`config.mk`:
```
export PLATFORM = asap7
export DESIGN_NAME = alu_exec_stage
export DESIGN_NICKNAME = d
export VERILOG_FILES = /design/src/rtl/alu_pkg.sv /design/src/rtl/alu_iter_mul.sv /design/src/rtl/alu_exec_stage.sv
export SDC_FILE = /design/constraint.sdc
export NUM_CORES = 1
export LEC_CHECK = 0
export BUFFER_PORTS_ARGS = -buffer_cell BUFx2_ASAP7_75t_R
export CORE_ASPECT_RATIO = 0.75
export CORE_MARGIN = 1
export CORE_UTILIZATION = 41
export CORNER = WC
export CTS_CLUSTER_DIAMETER = 30
export DETAILED_ROUTE_END_ITERATION = 8
export GPL_TIMING_DRIVEN = 0
export PLACE_DENSITY = 0.59
export SLEW_MARGIN = 20
export SYNTH_ARGS = -nofsm -noshare
export SYNTH_HDL_FRONTEND = slang
export SYNTH_SLANG_ARGS = --single-unit
export TNS_END_PERCENT = 5
```
`constraint.sdc`:
```
# times in ps, capacitances in fF
create_clock -name clk -period 1450 [get_ports clk]
set_input_delay 290 -clock clk [delete_from_list [all_inputs] [get_ports clk]]
set_output_delay 290 -clock clk [all_outputs]
set_load 5 [all_outputs]
```
`src/rtl/alu_pkg.sv`:
```
// Shared ALU control codes and execute-stage FSM encoding.
// The ALU control decoder imports the same code constants.
package alu_pkg;

    localparam logic [3:0] ALU_AND = 4'b0000;
    localparam logic [3:0] ALU_OR  = 4'b0001;
    localparam logic [3:0] ALU_ADD = 4'b0010;
    localparam logic [3:0] ALU_SUB = 4'b0110;
    localparam logic [3:0] ALU_SLT = 4'b0111;
    localparam logic [3:0] ALU_MUL = 4'b1000;

    typedef enum logic [0:0] {
        ST_IDLE     = 1'b0,
        ST_MUL_BUSY = 1'b1
    } alu_state_e;

    function automatic logic is_sub(input logic [3:0] code);
        return code == ALU_SUB;
    endfunction

endpackage

```
`src/rtl/alu_iter_mul.sv`:
```
// Shift-add iterative multiplier: loads on start, then runs one step per active cycle.
// done_c/product_c present the final low-WIDTH product on the last iteration.
module alu_iter_mul #(
    parameter int unsigned WIDTH      = 32,
    parameter int unsigned MUL_CYCLES = WIDTH
) (
    input  logic             clk,
    input  logic             rst_n,
    input  logic             start,
    input  logic             active,
    input  logic [WIDTH-1:0] op_a,
    input  logic [WIDTH-1:0] op_b,
    output logic             done_c,
    output logic [WIDTH-1:0] product_c
);

    localparam int unsigned CNT_W = (MUL_CYCLES > 1) ? $clog2(MUL_CYCLES) : 1;

    logic [WIDTH-1:0] mcand_q, mcand_d;
    logic [WIDTH-1:0] mplier_q, mplier_d;
    logic [WIDTH-1:0] acc_q, acc_d;
    logic [CNT_W-1:0] cnt_q, cnt_d;
    logic [WIDTH-1:0] addend_c;

    // Accumulator value after this cycle's step; also the final product on the last step.
    assign addend_c  = mplier_q[0] ? mcand_q : '0;
    assign product_c = acc_q + addend_c;
    assign done_c    = active && (cnt_q == CNT_W'(MUL_CYCLES - 1));

    always_comb begin
        mcand_d  = mcand_q;
        mplier_d = mplier_q;
        acc_d    = acc_q;
        cnt_d    = cnt_q;
        if (start) begin
            mcand_d  = op_a;
            mplier_d = op_b;
            acc_d    = '0;
            cnt_d    = '0;
        end else if (active) begin
            acc_d    = product_c;
            mcand_d  = mcand_q << 1;
            mplier_d = mplier_q >> 1;
            cnt_d    = cnt_q + CNT_W'(1);
        end
    end

    always_ff @(posedge clk or negedge rst_n) begin
        if (!rst_n) begin
            mcand_q  <= '0;
            mplier_q <= '0;
            acc_q    <= '0;
            cnt_q    <= '0;
        end else begin
            mcand_q  <= mcand_d;
            mplier_q <= mplier_d;
            acc_q    <= acc_d;
            cnt_q    <= cnt_d;
        end
    end

endmodule

```
`src/rtl/alu_exec_stage.sv`:
```
// Registered ALU execute stage with a single-entry result buffer and valid/ready handshake.
// Define ALU_EXEC_MUL_EN to add the iterative multiplier (code 1000); otherwise 1000 runs as ADD.
module alu_exec_stage
    import alu_pkg::*;
#(
    parameter int unsigned WIDTH      = 32,
    parameter int unsigned MUL_CYCLES = WIDTH
) (
    input  logic             clk,
    input  logic             rst_n,
    input  logic             in_valid,
    output logic             in_ready,
    input  logic [3:0]       alu_ctrl,
    input  logic [WIDTH-1:0] op_a,
    input  logic [WIDTH-1:0] op_b,
    output logic             out_valid,
    input  logic             out_ready,
    output logic [WIDTH-1:0] result,
    output logic             zero,
    output logic             overflow
);

    alu_state_e       state_q, state_d;
    logic             out_valid_q, out_valid_d;
    logic [WIDTH-1:0] result_q, result_d;
    logic             zero_q, zero_d;
    logic             overflow_q, overflow_d;

    logic             accept_c;
    logic             is_mul_c;
    logic [WIDTH-1:0] b_eff_c;
    logic [WIDTH-1:0] sum_c;
    logic [WIDTH-1:0] alu_res_c;
    logic             alu_ovf_c;
    logic             mul_done_c;
    logic [WIDTH-1:0] mul_product_c;

    // Pass-through ready: a draining result frees the buffer in the same cycle.
    assign in_ready = (state_q == ST_IDLE) && (!out_valid_q || out_ready);
    assign accept_c = in_valid && in_ready;

`ifdef ALU_EXEC_MUL_EN
    assign is_mul_c = (alu_ctrl == ALU_MUL);

    alu_iter_mul #(
        .WIDTH      (WIDTH),
        .MUL_CYCLES (MUL_CYCLES)
    ) u_iter_mul (
        .clk       (clk),
        .rst_n     (rst_n),
        .start     (accept_c && is_mul_c),
        .active    (state_q == ST_MUL_BUSY),
        .op_a      (op_a),
        .op_b      (op_b),
        .done_c    (mul_done_c),
        .product_c (mul_product_c)
    );
`else
    assign is_mul_c      = 1'b0;
    assign mul_done_c    = 1'b0;
    assign mul_product_c = '0;
`endif

    // Single-cycle ALU; SUB reuses the adder as a + ~b + 1, unknown codes fall through to ADD.
    always_comb begin
        b_eff_c   = is_sub(alu_ctrl) ? ~op_b : op_b;
        sum_c     = op_a + b_eff_c + WIDTH'(is_sub(alu_ctrl));
        alu_res_c = sum_c;
        alu_ovf_c = (op_a[WIDTH-1] == b_eff_c[WIDTH-1]) && (sum_c[WIDTH-1] != op_a[WIDTH-1]);
        case (alu_ctrl)
            ALU_AND: begin
                alu_res_c = op_a & op_b;
                alu_ovf_c = 1'b0;
            end
            ALU_OR: begin
                alu_res_c = op_a | op_b;
                alu_ovf_c = 1'b0;
            end
            ALU_SLT: begin
                alu_res_c = WIDTH'($signed(op_a) < $signed(op_b));
                alu_ovf_c = 1'b0;
            end
            default: ;
        endcase
    end

    always_comb begin
        state_d     = state_q;
        out_valid_d = out_valid_q;
        result_d    = result_q;
        zero_d      = zero_q;
        overflow_d  = overflow_q;

        if (out_valid_q && out_ready) begin
            out_valid_d = 1'b0;
        end

        case (state_q)
            ST_IDLE: begin
                if (accept_c) begin
                    if (is_mul_c) begin
                        state_d = ST_MUL_BUSY;
                    end else begin
                        out_valid_d = 1'b1;
                        result_d    = alu_res_c;
                        zero_d      = (alu_res_c == '0);
                        overflow_d  = alu_ovf_c;
                    end
                end
            end
            ST_MUL_BUSY: begin
                if (mul_done_c) begin
                    state_d     = ST_IDLE;
                    out_valid_d = 1'b1;
                    result_d    = mul_product_c;
                    zero_d      = (mul_product_c == '0);
                    overflow_d  = 1'b0;
                end
            end
            default: state_d = ST_IDLE;
        endcase
    end

    always_ff @(posedge clk or negedge rst_n) begin
        if (!rst_n) begin
            state_q     <= ST_IDLE;
            out_valid_q <= 1'b0;
            result_q    <= '0;
            zero_q      <= 1'b0;
            overflow_q  <= 1'b0;
        end else begin
            state_q     <= state_d;
            out_valid_q <= out_valid_d;
            result_q    <= result_d;
            zero_q      <= zero_d;
            overflow_q  <= overflow_d;
        end
    end

    assign out_valid = out_valid_q;
    assign result    = result_q;
    assign zero      = zero_q;
    assign overflow  = overflow_q;

endmodule

```
`asap7_excerpts/config.mk`:
```
# Excerpt of asap7/config.mk
# A value set with ?= is a default, which the design's own settings replace.
export DONT_USE_CELLS          = *x1p*_ASAP7* *xp*_ASAP7*
export DONT_USE_CELLS          += SDF* ICG*
export PLACE_DENSITY ?= 0.60
export MIN_ROUTING_LAYER       ?= M2
export MIN_CLK_ROUTING_LAYER   ?= M4
export MAX_ROUTING_LAYER       ?= M7
```
`asap7_excerpts/tech.lef`:
```
# Excerpt of asap7/lef/asap7_tech_1x_201209.lef
LAYER M1
  TYPE ROUTING ;
  DIRECTION VERTICAL ;
  PITCH 0.036 ;
  WIDTH 0.018 ;
END M1
LAYER M2
  TYPE ROUTING ;
  DIRECTION HORIZONTAL ;
  WIDTH 0.018 ;
  PITCH 0.045 0.036 ;
END M2
LAYER M3
  TYPE ROUTING ;
  DIRECTION VERTICAL ;
  PITCH 0.036 ;
  WIDTH 0.018 ;
END M3
LAYER M4
  TYPE ROUTING ;
  DIRECTION HORIZONTAL ;
  PITCH 0.048 ;
  WIDTH 0.024 ;
END M4
LAYER M5
  TYPE ROUTING ;
  DIRECTION VERTICAL ;
  PITCH 0.048 ;
  WIDTH 0.024 ;
END M5
LAYER M6
  TYPE ROUTING ;
  DIRECTION HORIZONTAL ;
  PITCH 0.064 ;
  WIDTH 0.032 ;
END M6
LAYER M7
  TYPE ROUTING ;
  DIRECTION VERTICAL ;
  PITCH 0.064 ;
  WIDTH 0.032 ;
  TYPE ROUTING ;
  DIRECTION VERTICAL ;
END M7
# Excerpt of asap7/lef/asap7sc7p5t_28_R_1x_220121a.lef
SITE asap7sc7p5t
  CLASS CORE ;
  SIZE 0.054 BY 0.270 ;
END asap7sc7p5t
```
`asap7_excerpts/setRC.tcl`:
```
# Excerpt of asap7/setRC.tcl
# Resistance in kohm and capacitance in fF, per um of wire. Final timing uses extracted values instead.
set_layer_rc -layer M2 -resistance 4.62311E-02 -capacitance 1.84542E-01
set_layer_rc -layer M3 -resistance 3.63251E-02 -capacitance 1.53955E-01
set_layer_rc -layer M4 -resistance 2.03083E-02 -capacitance 1.89434E-01
set_layer_rc -layer M5 -resistance 1.93005E-02 -capacitance 1.71593E-01
set_layer_rc -layer M6 -resistance 1.18619E-02 -capacitance 1.76146E-01
set_layer_rc -layer M7 -resistance 1.25311E-02 -capacitance 1.47030E-01
set_wire_rc -signal -resistance 3.23151E-02 -capacitance 1.73323E-01
set_wire_rc -clock -resistance 5.13971E-02 -capacitance 1.44549E-01
```
`asap7_excerpts/cells.lib`:
```
/* Parts of the Liberty data used for synthesis and timing (excerpt, values as in the source).
   Cells: for some kinds of gate, the type with the most instances after synthesis of the first run.
   Some cells of the worst setup path after synthesis of the first run are included. Some of that
   path's arcs have their delay table, with only the index points near the path's slews and loads.
   Of an arc's conditions, only those that set its delay on the path are kept. Units and nominal
   conditions, the same in each file, are given once. Other cells, attributes and tables are
   omitted. */
/* asap7/lib/NLDM/asap7sc7p5t_AO_RVT_SS_nldm_211120.lib.gz */
library (asap7sc7p5t_AO_RVT_SS_nldm_211120) {
  delay_model : table_lookup;
  capacitive_load_unit (1,ff);
  leakage_power_unit : "1pW";
  time_unit : "1ps";
  voltage_unit : "1V";
  nom_temperature : 100;
  nom_voltage : 0.63;
  operating_conditions (PVT_0P63V_100C) {
    process : 1;
    temperature : 100;
    voltage : 0.63;
  }
  lu_table_template (delay_template_7x7_x1) {
    variable_1 : input_net_transition;
    variable_2 : total_output_net_capacitance;
  }
  cell (AO21x1_ASAP7_75t_R) {
    area : 0.08748;
    leakage_power () {
      value : 1595.57;
    }
    pin (Y) {
      direction : output;
      function : "(A1 * A2) + (B)";
    }
    pin (A1) {
      direction : input;
      capacitance : 0.514506;
    }
    pin (A2) {
      direction : input;
      capacitance : 0.528252;
    }
    pin (B) {
      direction : input;
      capacitance : 0.529141;
    }
  }
  cell (AO221x1_ASAP7_75t_R) {
    area : 0.1458;
    pin (Y) {
      direction : output;
      function : "(A1 * A2) + (B1 * B2) + (C)";
      timing () {
        related_pin : "A2";
        timing_sense : positive_unate;
        timing_type : combinational;
        when : "(A1 * B1 * !B2 * !C)";
        cell_fall (delay_template_7x7_x1) {
          index_1 ("20, 40");
          index_2 ("0.72, 1.44");
          values ( \
            "48.1024, 53.6493", \
            "52.0013, 57.5661" \
          );
        }
      }
    }
    pin (A1) {
      direction : input;
      capacitance : 0.437155;
    }
    pin (A2) {
      direction : input;
      capacitance : 0.404668;
    }
    pin (B1) {
      direction : input;
      capacitance : 0.483656;
    }
    pin (B2) {
      direction : input;
      capacitance : 0.451061;
    }
    pin (C) {
      direction : input;
      capacitance : 0.447895;
    }
  }
  cell (AO32x1_ASAP7_75t_R) {
    area : 0.11664;
    pin (Y) {
      direction : output;
      function : "(A1 * A2 * A3) + (B1 * B2)";
      timing () {
        related_pin : "A3";
        timing_sense : positive_unate;
        timing_type : combinational;
        when : "(A1 * A2 * B1 * !B2)";
        cell_rise (delay_template_7x7_x1) {
          index_1 ("5, 10, 20, 40");
          index_2 ("0.72, 1.44");
          values ( \
            "33.3711, 39.2808", \
            "34.5884, 40.4984", \
            "36.7287, 42.633", \
            "40.5242, 46.4387" \
          );
        }
      }
    }
    pin (A1) {
      direction : input;
      capacitance : 0.466978;
    }
    pin (A2) {
      direction : input;
      capacitance : 0.382854;
    }
    pin (A3) {
      direction : input;
      capacitance : 0.431154;
    }
    pin (B1) {
      direction : input;
      capacitance : 0.415392;
    }
    pin (B2) {
      direction : input;
      capacitance : 0.373094;
    }
  }
}
/* asap7/lib/NLDM/asap7sc7p5t_INVBUF_RVT_SS_nldm_220122.lib.gz */
library (asap7sc7p5t_INVBUF_RVT_SS_nldm_211120) {
  lu_table_template (delay_template_7x7_x1) {
    variable_1 : input_net_transition;
    variable_2 : total_output_net_capacitance;
  }
  cell (BUFx3_ASAP7_75t_R) {
    area : 0.08748;
    pin (Y) {
      direction : output;
      function : "A";
      timing () {
        related_pin : "A";
        timing_sense : positive_unate;
        timing_type : combinational;
        cell_fall (delay_template_7x7_x1) {
          index_1 ("5, 10, 20, 40");
          index_2 ("5.76, 11.52");
          values ( \
            "33.8516, 43.8214", \
            "35.4588, 45.4512", \
            "39.1304, 49.1311", \
            "46.0787, 56.0753" \
          );
        }
      }
    }
    pin (A) {
      direction : input;
      capacitance : 0.587707;
    }
  }
  cell (INVx1_ASAP7_75t_R) {
    area : 0.04374;
    leakage_power () {
      value : 707.158;
    }
    pin (Y) {
      direction : output;
      function : "!A";
      timing () {
        related_pin : "A";
        timing_sense : negative_unate;
        timing_type : combinational;
        cell_fall (delay_template_7x7_x1) {
          index_1 ("20, 40, 80");
          index_2 ("0.72, 1.44, 2.88");
          values ( \
            "13.3213, 17.2632, 24.2587", \
            "17.9629, 23.5335, 31.9242", \
            "24.2246, 32.2549, 44.0278" \
          );
        }
      }
    }
    pin (A) {
      direction : input;
      capacitance : 0.578766;
    }
  }
}
/* asap7/lib/NLDM/asap7sc7p5t_OA_RVT_SS_nldm_211120.lib.gz */
library (asap7sc7p5t_OA_RVT_SS_nldm_211120) {
  lu_table_template (delay_template_7x7_x1) {
    variable_1 : input_net_transition;
    variable_2 : total_output_net_capacitance;
  }
  cell (OA221x2_ASAP7_75t_R) {
    area : 0.23328;
    pin (Y) {
      direction : output;
      function : "(A1 * B1 * C) + (A1 * B2 * C) + (A2 * B1 * C) + (A2 * B2 * C)";
      timing () {
        related_pin : "A2";
        timing_sense : positive_unate;
        timing_type : combinational;
        when : "(!A1 * B1 * B2 * C)";
        cell_fall (delay_template_7x7_x1) {
          index_1 ("20, 40, 80");
          index_2 ("1.44, 2.88, 5.76");
          values ( \
            "58.2502, 64.2673, 73.8087", \
            "64.0444, 70.0457, 79.602", \
            "77.1189, 83.0914, 92.5817" \
          );
        }
      }
    }
    pin (A1) {
      direction : input;
      capacitance : 0.803396;
    }
    pin (A2) {
      direction : input;
      capacitance : 0.862698;
    }
    pin (B1) {
      direction : input;
      capacitance : 0.78509;
    }
    pin (B2) {
      direction : input;
      capacitance : 0.84716;
    }
    pin (C) {
      direction : input;
      capacitance : 0.839372;
    }
  }
}
/* asap7/lib/NLDM/asap7sc7p5t_SIMPLE_RVT_SS_nldm_211120.lib.gz */
library (asap7sc7p5t_SIMPLE_RVT_SS_nldm_211120) {
  lu_table_template (delay_template_7x7_x1) {
    variable_1 : input_net_transition;
    variable_2 : total_output_net_capacitance;
  }
  cell (AND2x2_ASAP7_75t_R) {
    area : 0.08748;
    leakage_power () {
      value : 2258.46;
    }
    pin (Y) {
      direction : output;
      function : "(A * B)";
    }
    pin (A) {
      direction : input;
      capacitance : 0.447496;
    }
    pin (B) {
      direction : input;
      capacitance : 0.490388;
    }
  }
  cell (AND5x1_ASAP7_75t_R) {
    area : 0.11664;
    pin (Y) {
      direction : output;
      function : "(A * B * C * D * E)";
      timing () {
        related_pin : "D";
        timing_sense : positive_unate;
        timing_type : combinational;
        cell_rise (delay_template_7x7_x1) {
          index_1 ("20, 40");
          index_2 ("5.76, 11.52");
          values ( \
            "94.3421, 132.114", \
            "97.9564, 135.735" \
          );
        }
      }
    }
    pin (A) {
      direction : input;
      capacitance : 0.481024;
    }
    pin (B) {
      direction : input;
      capacitance : 0.433086;
    }
    pin (C) {
      direction : input;
      capacitance : 0.431762;
    }
    pin (D) {
      direction : input;
      capacitance : 0.431474;
    }
    pin (E) {
      direction : input;
      capacitance : 0.469494;
    }
  }
  cell (FAx1_ASAP7_75t_R) {
    area : 0.20412;
    pin (CON) {
      direction : output;
      function : "(!A * !B) + (!A * !CI) + (!B * !CI)";
      timing () {
        related_pin : "CI";
        timing_sense : negative_unate;
        timing_type : combinational;
        when : "(!A * B)";
        cell_rise (delay_template_7x7_x1) {
          index_1 ("20, 40");
          index_2 ("1.44, 2.88");
          values ( \
            "41.5366, 60.1928", \
            "47.5405, 66.3862" \
          );
        }
      }
    }
    pin (SN) {
      direction : output;
      function : "(A * B * !CI) + (A * !B * CI) + (!A * B * CI) + (!A * !B * !CI)";
    }
    pin (A) {
      direction : input;
      capacitance : 1.68142;
    }
    pin (B) {
      direction : input;
      capacitance : 1.83977;
    }
    pin (CI) {
      direction : input;
      capacitance : 1.3961;
    }
  }
}
```
# Use of the excerpt's cells after synthesis of the first run
[synth_cell_usage] lib_cell="AND2x2" n=100 area_um2=8.748
[synth_cell_usage] lib_cell="AO21x1" n=89 area_um2=7.786
[synth_cell_usage] lib_cell="INVx1" n=88 area_um2=3.849
[synth_cell_usage] lib_cell="AO32x1" n=30 area_um2=3.499
[synth_cell_usage] lib_cell="AND5x1" n=12 area_um2=1.400
[synth_cell_usage] lib_cell="AO221x1" n=11 area_um2=1.604
[synth_cell_usage] lib_cell="BUFx3" n=6 area_um2=0.525
[synth_cell_usage] lib_cell="OA221x2" n=2 area_um2=0.467
[synth_cell_usage] lib_cell="FAx1" n=1 area_um2=0.204
[synth_cell_usage] lib_cell="other types (36)" n=693 area_um2=93.108
[synth_cell_usage] lib_cell="total" n=1032 area_um2=121.189

# Slew, load and delay along the worst setup path after synthesis of the first run
# Ideal clock, no wire load.
[synth_path_start] path_kind="input port to flip-flop" port_arrival_ps=290.0
[synth_arcs] lib_cell="AND2x2" pins="A -> Y" edge_in_out="fall -> fall" input_slew_ps=0.0 load_cap_fF=2.03 cell_delay_ps=30.1 t_out_ps=320.1
[synth_arcs] lib_cell="AND3x1" pins="C -> Y" edge_in_out="fall -> fall" input_slew_ps=18.3 load_cap_fF=1.09 cell_delay_ps=29.1 t_out_ps=349.1
[synth_arcs] lib_cell="BUFx3" pins="A -> Y" edge_in_out="fall -> fall" input_slew_ps=16.1 load_cap_fF=7.34 cell_delay_ps=40.4 t_out_ps=389.6
[synth_arcs] lib_cell="BUFx3" pins="A -> Y" edge_in_out="fall -> fall" input_slew_ps=31.5 load_cap_fF=7.22 cell_delay_ps=45.6 t_out_ps=435.2
[synth_arcs] lib_cell="BUFx2" pins="A -> Y" edge_in_out="fall -> fall" input_slew_ps=31.3 load_cap_fF=7.52 cell_delay_ps=53.9 t_out_ps=489.1
[synth_arcs] lib_cell="BUFx2" pins="A -> Y" edge_in_out="fall -> fall" input_slew_ps=44.1 load_cap_fF=6.48 cell_delay_ps=55.5 t_out_ps=544.6
[synth_arcs] lib_cell="AO21x1" pins="A2 -> Y" edge_in_out="fall -> fall" input_slew_ps=39.3 load_cap_fF=1.40 cell_delay_ps=42.5 t_out_ps=587.1
[synth_arcs] lib_cell="FAx1" pins="CI -> CON" edge_in_out="fall -> rise" input_slew_ps=22.0 load_cap_fF=1.48 cell_delay_ps=42.6 t_out_ps=629.7
[synth_arcs] lib_cell="INVx1" pins="A -> Y" edge_in_out="rise -> fall" input_slew_ps=74.1 load_cap_fF=1.46 cell_delay_ps=31.1 t_out_ps=660.8
[synth_arcs] lib_cell="AO221x1" pins="A2 -> Y" edge_in_out="fall -> fall" input_slew_ps=32.7 load_cap_fF=0.85 cell_delay_ps=51.6 t_out_ps=712.4
[synth_arcs] lib_cell="OA221x2" pins="A2 -> Y" edge_in_out="fall -> fall" input_slew_ps=20.7 load_cap_fF=4.13 cell_delay_ps=68.6 t_out_ps=781.0
[synth_arcs] lib_cell="AO21x1" pins="A2 -> Y" edge_in_out="fall -> fall" input_slew_ps=34.8 load_cap_fF=1.78 cell_delay_ps=43.4 t_out_ps=824.4
[synth_arcs] lib_cell="AOI211x1" pins="A2 -> Y" edge_in_out="fall -> rise" input_slew_ps=25.7 load_cap_fF=0.82 cell_delay_ps=25.1 t_out_ps=849.4
[synth_arcs] lib_cell="OA31x2" pins="A2 -> Y" edge_in_out="rise -> rise" input_slew_ps=37.5 load_cap_fF=1.39 cell_delay_ps=47.7 t_out_ps=897.1
[synth_arcs] lib_cell="AND5x1" pins="E -> Y" edge_in_out="rise -> rise" input_slew_ps=21.4 load_cap_fF=0.43 cell_delay_ps=60.1 t_out_ps=957.2
[synth_arcs] lib_cell="AND5x1" pins="D -> Y" edge_in_out="rise -> rise" input_slew_ps=21.5 load_cap_fF=0.43 cell_delay_ps=59.7 t_out_ps=1016.9
[synth_arcs] lib_cell="AND5x1" pins="C -> Y" edge_in_out="rise -> rise" input_slew_ps=21.6 load_cap_fF=0.45 cell_delay_ps=58.3 t_out_ps=1075.3
[synth_arcs] lib_cell="AND2x2" pins="A -> Y" edge_in_out="rise -> rise" input_slew_ps=21.7 load_cap_fF=0.43 cell_delay_ps=28.8 t_out_ps=1104.1
[synth_arcs] lib_cell="AO32x1" pins="A3 -> Y" edge_in_out="rise -> rise" input_slew_ps=11.8 load_cap_fF=0.59 cell_delay_ps=33.9 t_out_ps=1138.0
[synth_arcs] lib_cell="BUFx3" pins="A -> Y" edge_in_out="rise -> rise" input_slew_ps=21.7 load_cap_fF=0.53 cell_delay_ps=25.3 t_out_ps=1163.3
[synth_capture] arrival_time_ps=1163.3 required_time_ps=1417.0 path_slack_ps=253.7

==> impl_metrics.json, run 1 <==
{
  "seq_power_share_pct": 19.1,
  "critical-path-max-stage-delay_ps": 79,
  "rsz0062_at_grt": "no",
  "num_vias": 10600,
  "cts_tree": "built",
  "required_ps": 1498,
  "hpwlAfterDp_um": 2870,
  "m2Wirelength_um": 1550,
  "synth_adder_area_share_pct": 4.28,
  "route.detailed.drc": 0,
  "synth_warnings": 1,
  "swShare_pct": 44.4,
  "wirelength_um": 3530,
  "synth_area_per_cell_um2": 0.117,
  "tns_ps": 0,
  "rows": 54,
  "grt_pass1_vias": 9078,
  "power.leakage_nw": 1290,
  "finish.utilization_pct": 45.6,
  "run_status": "completed",
  "fin_nets": 1215,
  "cts_setup_buffers": 0,
  "hold_buffers": 0,
  "portBuffers": 69,
  "place_ws_ps": 90.0,
  "numCtsBuffers": 5,
  "diodes": 0,
  "crit_chain": "BUFx2 -> INVx1 -> AND3x1 -> BUFx3 -> BUFx3 -> BUFx2 -> BUFx2 -> AO21x1 -> FAx1 -> INVx1 -> AO221x1 -> OA221x2 -> AO211x2 -> OA211x2 -> OA31x2 -> AND5x1 -> AND5x1 -> AND5x1 -> AND2x2 -> AO32x1 -> BUFx3",
  "gr-usage-all-layers_pct": 11.2,
  "p_switching_mw": 0.0679,
  "finalHoldViolations": 0,
  "ff2ff_path_depth": 12,
  "path_clk_slew_ps": 31,
  "fill_cells": 1594,
  "cts_buffer_depth": 2,
  "top_layer_used": "M5",
  "p_int_mw": 0.0838,
  "postCtsResizedCells": 0,
  "cp-end-kind": "flop",
  "ys_seq_elements": 35,
  "setup_viol": 0,
  "setup_ws_ps": 170,
  "ys_seq_area_share_pct": 10.9,
  "initial_core_util_pct": 41.9,
  "routabilityCongestion": 0.623,
  "vias_per_cell": 8.49,
  "ios": 108,
  "max_freq_mhz": 781,
  "critPathKind": "in2reg",
  "drive_above_1_share_pct": 47.9,
  "final.min_clock_period_ps": 1280,
  "hold_class": "reg2reg",
  "dr_wl_m4_um": 442,
  "relSlewSlack_pct": 27.9,
  "first_pass_iters": 4,
  "worst_pin_slew_ps": 231,
  "clock_latency_ps": 79,
  "area_growth_pct": 8.69,
  "cap_violations": 0,
  "hold_depth": 1,
  "ys.flop_type": "DFFASRHQNx1",
  "overflow": 0,
  "drt_iter0_drc": 253,
  "max-vdd-ir-drop_uv": 514,
  "power_mw": 0.153,
  "syn_area_um2": 121,
  "coreArea_um2": 289,
  "p_per_area_nw_per_um2": 1160,
  "drv_slew": 0,
  "ys_types": 45,
  "synthSimpleGateAreaFrac_pct": 27.9,
  "grt_pass1_wl_um": 5220,
  "synth_comb_area_leader": "compound AO/OA/AOI/OAI gates",
  "synth_xor_xnor_area_share_pct": 13.9,
  "p_comb_share_pct": 71.1,
  "htreeDepth": 2,
  "fin_skew_ps": 5.37,
  "mostFrequentLayoutCells": "BUFx2, AND2x2, AO21x1, INVx1, XNOR2x2",
  "min_period_over_period_pct": 88.3,
  "p_clk_share_pct": 9.9,
  "wl_per_cell_um": 2.82,
  "crit_slowest_cell": "BUFx2",
  "synth_compound_area_share_pct": 34.2,
  "die_h_um": 16.9,
  "dieArea_um2": 369,
  "async_flop_share_pct": 100,
  "ant_nets": 0,
  "cp-start-kind": "input pin",
  "grt_max_degree": 36,
  "m3_length_um": 1480,
  "die_w_um": 21.9,
  "root_buffer": "BUFx4",
  "cts.sinks": 35,
  "cp.arrival_ps": 1327,
  "syn_inst": 1032,
  "final_common_cell": "BUFx2",
  "critPathMaxFanout": 10
}
worst max-delay path: cells and delay by family:
family | cells | cell delay [ps]
compound gates | 7 | 311
simple gates | 5 | 269
buf+inv | 8 | 405
fa+ha+maj | 1 | 38
registers in the layout, indices dropped and copies added, names as in the netlist:
name       flops
overflow       1
result        32
out_valid      1
zero           1
metrics by stage:
| step | hold WS, ps | area, µm² | cells |
|---|---|---|---|
| global placement | 86.1 | 131 | 1243 |
| finish | 85.0 | 132 | 1251 |
| CTS | 86.5 | 132 | 1251 |
| floorplan | 80.7 | 123 | 1066 |
| detailed placement | 86.7 | 131 | 1243 |
| global route | 88.7 | 132 | 1251 |
worst paths after layout:
kind / start / to / slack (ps)
max in group asynchronous: rst_n / result[30]$_DFFE_PN0P_ / 1146
hold reg to reg: result[23]$_DFFE_PN0P_ / result[23]$_DFFE_PN0P_ / 85
min in group asynchronous: rst_n / out_valid$_DFF_PN0_ / 251
hold / removal: result[23]$_DFFE_PN0P_ / result[23]$_DFFE_PN0P_ / 85
setup reg to reg: out_valid$_DFF_PN0_ / zero$_DFFE_PN0P_ / 836
setup / recovery: alu_ctrl[3] / zero$_DFFE_PN0P_ / 170
per-layer routing:
layer	vias up	track usage, %
M3	750	19.5
M5	0	1.34
M2	5900	31.0
M7	-	0
M1	3907	-
M4	70	3.01
M6	0	0
cells by family (layout without fill, tap and decap cells):
group                    count (synthesis)  in the layout
AO/OA/AOI/OAI                          321            321
other                                    1             35
XOR/XNOR                               105            105
flip-flops                              35             35
AND/OR/NAND/NOR                        354            354
buffers and inverters                  177            254
adder cells (fa/ha/maj)                 39             39
synth_stat cells, types with 16 or more instances:
cell type | n | share of area, %
XNOR2x2 | 86 | 11
AND4x1 | 34 | 2.9
DFFASRHQNx1 | 35 | 11
BUFx2 | 79 | 4.8
AO32x1 | 30 | 2.9
INVx1 | 88 | 3.2
OR2x2 | 20 | 1.4
OR3x1 | 37 | 2.7
NAND2x1 | 58 | 4.2
NOR2x1 | 17 | 1.2
AO211x2 | 16 | 3.1
OA211x2 | 23 | 2.2
AOI21x1 | 29 | 2.8
AND3x1 | 38 | 2.7
AND2x2 | 100 | 7.2
MAJx2 | 38 | 4.1
OA21x2 | 41 | 3.5
OA31x2 | 18 | 3.2
AO21x1 | 89 | 6.4
XOR2x2 | 17 | 2.2
power groups by stage:
stage / registers, mW / logic (mW) / clock network (mW)
finish: 0.0292 / 0.109 / 0.0151
global route: 0.0295 / 0.113 / 0.0160
CTS: 0.0292 / 0.108 / 0.0153
detailed placement: 0.0297 / 0.108 / 0
global placement: 0.0297 / 0.108 / 0
floorplan: 0.0292 / 0.0886 / 0
area by class of cell:
class	instances	area (µm²)	share of cell area (%)
Clock buffer	8	0.860	0.653
Sequential cell	35	13.3	10.1
Inverter	89	3.91	2.97
Tie cell	35	1.53	1.16
Tap cell	108	3.15	2.39
Buffer	88	6.72	5.10
Multi-Input combinational cell	819	97.2	73.8
Timing Repair Buffer	69	5.03	3.82
No activity file was read; power rests on OpenSTA's default activity.
==> inputs of run 2 (changes only) <==
ABC_AREA = 1   (was not set)
==> impl_metrics.json, run 2 <==
{
  "crit_slowest_cell": "FAx1",
  "max_freq_mhz": 1000,
  "synth_common_cells": "INVx1, NOR2x1, NAND2x1",
  "crit_chain": "BUFx2 -> INVx1 -> NOR2x2 -> NAND2x2 -> BUFx4f -> AOI21x1 -> FAx1 -> INVx1 -> NAND3x1 -> OAI21x1 -> AOI21x1 -> XNOR2x2 -> OAI21x1 -> NOR2x1 -> NAND2x1 -> NOR2x1 -> NAND2x1 -> NOR2x1 -> NAND2x1 -> OAI21x1",
  "run_status": "completed",
  "ys_types": 37,
  "drv_slew": 0,
  "syn_inst": 1102,
  "swShare_pct": 51.3,
  "root_buffer": "BUFx4",
  "grt_pass1_vias": 8444,
  "cp-start-kind": "input pin",
  "synth_area_leaders": "OAI21x1, AOI21x1, DFFASRHQNx1",
  "overflow": 0,
  "max-vdd-ir-drop_uv": 470,
  "fill_cells": 1646,
  "critPathMaxFanout": 10,
  "numCtsBuffers": 5,
  "syn_area_um2": 115,
  "route.detailed.drc": 0,
  "critical-path-max-stage-delay_ps": 74,
  "coreArea_um2": 277,
  "ys_seq_elements": 35,
  "die_h_um": 16.5,
  "mostFrequentLayoutCells": "INVx1, NOR2x1, NAND2x1, OAI21x1, BUFx2",
  "drive_above_1_share_pct": 23.7,
  "path_clk_slew_ps": 32,
  "largest_register_ffs": 32,
  "finish.utilization_pct": 46.3,
  "grt_max_degree": 36,
  "area_growth_pct": 10.9,
  "setup_ws_ps": 453,
  "finalHoldViolations": 0,
  "routabilityCongestion": 0.605,
  "p_clk_share_pct": 11.2,
  "gr-usage-m2_pct": 28.0,
  "busiest_layer": "M2",
  "num_vias": 9447,
  "required_ps": 1523,
  "cp.arrival_ps": 1071,
  "synth_area_per_cell_um2": 0.105,
  "hold_buffers": 0,
  "m3_length_um": 1230,
  "cts_buffer_depth": 2,
  "final_common_cell": "INVx1",
  "fin_hold_ws_ps": 101,
  "die_w_um": 21.4,
  "fin_nets": 1310,
  "use_m3_pct": 17.2,
  "hold_class": "reg2reg",
  "cts.sinks": 35,
  "relSlewSlack_pct": 58.2,
  "clock_latency_ps": 79,
  "p_switching_mw": 0.0711,
  "fin_skew_ps": 3.26,
  "wl_per_cell_um": 2.20,
  "p_comb_share_pct": 69.6,
  "power.leakage_nw": 1200,
  "gr-usage-all-layers_pct": 10.1,
  "ant_nets": 0,
  "tns_ps": 0,
  "synth_top_cell_by_area": "OAI21x1",
  "p_per_area_nw_per_um2": 1080,
  "ys_seq_area_share_pct": 11.5,
  "wirelength_um": 2960,
  "place_ws_ps": 379,
  "vias_per_cell": 7.03,
  "initial_core_util_pct": 41.7,
  "dieArea_um2": 353,
  "dr_wl_m4_um": 338,
  "first_pass_iters": 2,
  "diodes": 0,
  "critPathKind": "in2reg",
  "cp-end-kind": "flop",
  "cap_violations": 0,
  "power_mw": 0.139,
  "cts_tree": "built",
  "final.min_clock_period_ps": 997,
  "p_int_mw": 0.0663,
  "htreeDepth": 2,
  "postCtsResizedCells": 0,
  "m2Wirelength_um": 1340,
  "setup_viol": 0,
  "seq_power_share_pct": 19.2,
  "cts_setup_buffers": 0,
  "ys.flop_type": "DFFASRHQNx1",
  "rsz0062_at_grt": "no",
  "synth_most_common_cell": "INVx1",
  "ios": 108,
  "synth_top_area_share_pct": 13.2,
  "async_flop_share_pct": 100,
  "grt_pass1_wl_um": 4520,
  "use_m4_pct": 2.83,
  "rows": 53,
  "min_period_over_period_pct": 68.8,
  "drt_iter0_drc": 132,
  "hpwlAfterDp_um": 2590,
  "portBuffers": 92,
  "worst_pin_slew_ps": 134,
  "synth_warnings": 1
}
-- run 2: changes by cell type after synthesis, moves of 40 or more --
cell     previous run  this run
NOR2x1             17       145
OAI21x1            13       131
INVx1              88       199
AOI21x1            29       114
NAND2x1            58       139
XNOR2x2            86         9
AND2x2            100        42
BUFx2              79        27
NAND3x1             7        53
AO21x1             89        49
-- run 2: kinds of logic (layout without fill, tap and decap cells) --
family	count (synthesis)	in the layout	synth area share, %
flops	35	35	11.5
xor+xnor	27	27	3.78
simple gates	448	448	39.4
other cells	1	35	0.0379
fa+ha+maj	15	15	1.77
compound gates	329	329	32.3
buf+inv	247	349	11.3
-- run 2: layout make-up --
class | instances | area (µm²) | share of cell area, %
tie cells | 35 | 1.53 | 1.20
multi-input cells | 819 | 89.1 | 69.6
plain buffers | 40 | 3.73 | 2.92
repair buffers | 94 | 7.12 | 5.56
well taps | 106 | 3.09 | 2.41
clock buffers | 7 | 0.787 | 0.615
flip-flops and latches | 35 | 13.3 | 10.4
clock inverters | 1 | 0.0875 | 0.0683
inverters | 207 | 9.26 | 7.23
-- run 2: power by group through the flow --
stage	clock network (mW)	logic, mW	registers, mW
after floorplan	0	0.0771	0.0267
after global placement	0	0.0957	0.0271
after detailed placement	0	0.0963	0.0271
after CTS	0.0157	0.0964	0.0266
after global routing	0.0165	0.101	0.0268
final	0.0156	0.0964	0.0266
-- run 2: metrics by stage --
| stage | area, µm² | std cells |
|---|---|---|
| 4_1_cts | 128 | 1342 |
| 3_3_place_gp | 127 | 1334 |
| 2_1_floorplan | 117 | 1136 |
| 6_report | 128 | 1344 |
| 3_5_place_dp | 127 | 1334 |
| 5_1_grt | 128 | 1344 |
-- run 2: worst paths after layout --
path,from,to,slack (ps),cells past startpoint
min,zero$_DFFE_PN0P_,zero$_DFFE_PN0P_,101,2
max in group asynchronous,rst_n,result[27]$_DFFE_PN0P_,1134,3
min in group asynchronous,rst_n,result[21]$_DFFE_PN0P_,202,1
min reg2reg,zero$_DFFE_PN0P_,zero$_DFFE_PN0P_,101,2
max reg2reg,out_valid$_DFF_PN0_,zero$_DFFE_PN0P_,946,16
max,alu_ctrl[1],zero$_DFFE_PN0P_,453,20
-- run 2: layer usage --
metal  vias up  part of all wire, %
M7           -                    0
M6           0                    0
M5           0                  1.8
M4          50                   11
M3         495                   41
M2        5162                   45
M1        3740                    -
-- run 2: worst max-delay path, delay by kind of cell --
kind / cells / cell delay, ps
compound gates: 5 / 158
simple gates: 9 / 285
buf+inv: 4 / 190
xor+xnor: 1 / 65
fa+ha+maj: 1 / 74
==> inputs of run 3 (changes only) <==
ABC_AREA = 0   (was 1)
PLACE_DENSITY = 0.61   (was 0.59)
clock period = 870 ps   (was 1450 ps; I/O delays follow)
==> impl_metrics.json, run 3 (synthesized netlist as in run 1, its figures left out) <==
{
  "ant_nets": 0,
  "setup_viol": 0,
  "drv_slew": 0,
  "cts_tree": "built",
  "dieArea_um2": 369,
  "numCtsBuffers": 5,
  "ios": 108,
  "num_vias": 10700,
  "root_buffer": "BUFx4",
  "fin_nets": 1230,
  "final_common_cell": "BUFx2",
  "crit_slowest_cell": "OR3x1",
  "finalHoldViolations": 0,
  "cp-end-kind": "flop",
  "relSlewSlack_pct": 58.4,
  "run_status": "completed",
  "wirelength_um": 3560,
  "route.detailed.drc": 0,
  "cts_buffer_depth": 2,
  "area_growth_pct": 10.3,
  "max_freq_mhz": 1160,
  "cp-start-kind": "input pin",
  "die_h_um": 16.9,
  "first_pass_iters": 4,
  "p_per_area_nw_per_um2": 1880,
  "max-vdd-ir-drop_uv": 936,
  "clock_latency_ps": 77,
  "required_ps": 918,
  "critical-path-max-stage-delay_ps": 72,
  "portBuffers": 69,
  "initial_core_util_pct": 41.9,
  "overflow": 0,
  "critPathKind": "in2reg",
  "power.leakage_nw": 1330,
  "critPathMostFrequentCell": "BUFx2",
  "power_mw": 0.252,
  "die_w_um": 21.9,
  "coreArea_um2": 289,
  "htreeDepth": 2,
  "largest_register_ffs": 32,
  "fin_skew_ps": 3.86,
  "place_area_um2": 132,
  "mostFrequentLayoutCells": "BUFx2, AND2x2, AO21x1, INVx1, XNOR2x2",
  "rsz0062_at_grt": "no",
  "min_period_over_period_pct": 99.3,
  "final.min_clock_period_ps": 864,
  "path_clk_slew_ps": 29,
  "rows": 54,
  "routabilityCongestion": 0.624,
  "gr-usage-all-layers_pct": 11.2,
  "hpwlAfterDp_um": 2850,
  "crit_chain": "BUFx12f -> NAND2x2 -> BUFx2 -> BUFx2 -> BUFx2 -> BUFx2 -> OR3x1 -> AND2x2 -> BUFx2 -> BUFx3 -> BUFx2 -> AOI22x1 -> AND5x1 -> AND5x1 -> AND2x2 -> AO32x1",
  "cp.arrival_ps": 911,
  "drt_iter0_drc": 281,
  "drive_above_1_share_pct": 48.7,
  "worst_pin_slew_ps": 133,
  "hold_class": "reg2reg",
  "vias_per_cell": 8.46,
  "final_area_um2": 134,
  "wl_per_cell_um": 2.81,
  "grt_max_degree": 36,
  "diodes": 0,
  "cts.sinks": 35,
  "grt_pass1_vias": 8883,
  "grt_pass1_wl_um": 5150,
  "cap_violations": 0,
  "critPathMaxFanout": 10
}
## run 3: changes by cell type in the layout (fill, tap and decap cells not counted), moves of 57 or more
cell     before  now
AND2x2       42   99
AOI21x1     114   29
INVx1       199   87
NAND2x1     139   57
NOR2x1      145   17
OAI21x1     131   13
XNOR2x2       9   86
## run 3: through the flow
| step | std cells | hold slack [ps] | setup TNS, ps | setup slack (ps) | util (%) |
|---|---|---|---|---|---|
| after floorplan | 1066 | 80.7 | -138 | -117 | - |
| after global placement | 1243 | 85.3 | -1141 | -245 | 45.6 |
| after detailed placement | 1243 | 86.9 | -1138 | -244 | 45.6 |
| after CTS | 1260 | 86.6 | -11.2 | -11.2 | 46.2 |
| after global routing | 1264 | 84.9 | 0 | 0.140 | 46.3 |
| final | 1264 | 86.2 | 0 | 6.48 | 46.3 |
## run 3: repair_timing
item	CTS	global route
resized for setup	23	4
gates cloned	1	0
hold buffers	0	0
endpoints found under the setup margin	6	1
setup buffers	14	5
pin swaps	10	12
## run 3: where the power goes
part / switching, mW / leakage [nW] / total, mW / internal [mW]
Clock: 0.0107 / 9.19 / 0.0197 / 0.00899
Combinational: 0.0984 / 1230 / 0.184 / 0.0840
Sequential: 0.00386 / 90.6 / 0.0485 / 0.0446
## run 3: path summary, 6_finish.rpt
check                      cells past startpoint               endpoint                  start  slack, ps
min                                            1  result[5]$_DFFE_PN0P_  result[5]$_DFFE_PN0P_         86
max in group asynchronous                      3       zero$_DFFE_PN0P_                  rst_n        668
max reg2reg                                   11       zero$_DFFE_PN0P_    out_valid$_DFF_PN0_        298
min in group asynchronous                      1  result[4]$_DFFE_PN0P_                  rst_n         89
min reg2reg                                    1  result[5]$_DFFE_PN0P_  result[5]$_DFFE_PN0P_         86
max                                           16       zero$_DFFE_PN0P_            alu_ctrl[2]          6
## run 3: cell type report
| class | instances | area [µm²] |
|---|---|---|
| tap | 108 | 3.15 |
| multi-input combinational | 819 | 97.5 |
| fill | 1598 | 155 |
| sequential | 35 | 13.3 |
| tie | 35 | 1.53 |
| inverter | 89 | 3.95 |
| clock buffer | 6 | 0.583 |
| buffer | 81 | 6.36 |
| timing repair buffer | 91 | 7.39 |
## run 3: per-layer routing
metal	global-route usage [%]	vias to the layer above	wire length, µm
M7	0	-	0
M3	19.1	764	1460
M1	-	3935	-
M4	2.99	69	459
M5	1.29	0	57
M2	31.1	5926	1580
M6	0	0	0
## run 3: critical path, delay by kind of cell
family | cells | cell delay, ps
AOI/OAI and AO/OA | 2 | 77
and+or+nand+nor | 6 | 303
buffers and inverters | 8 | 349
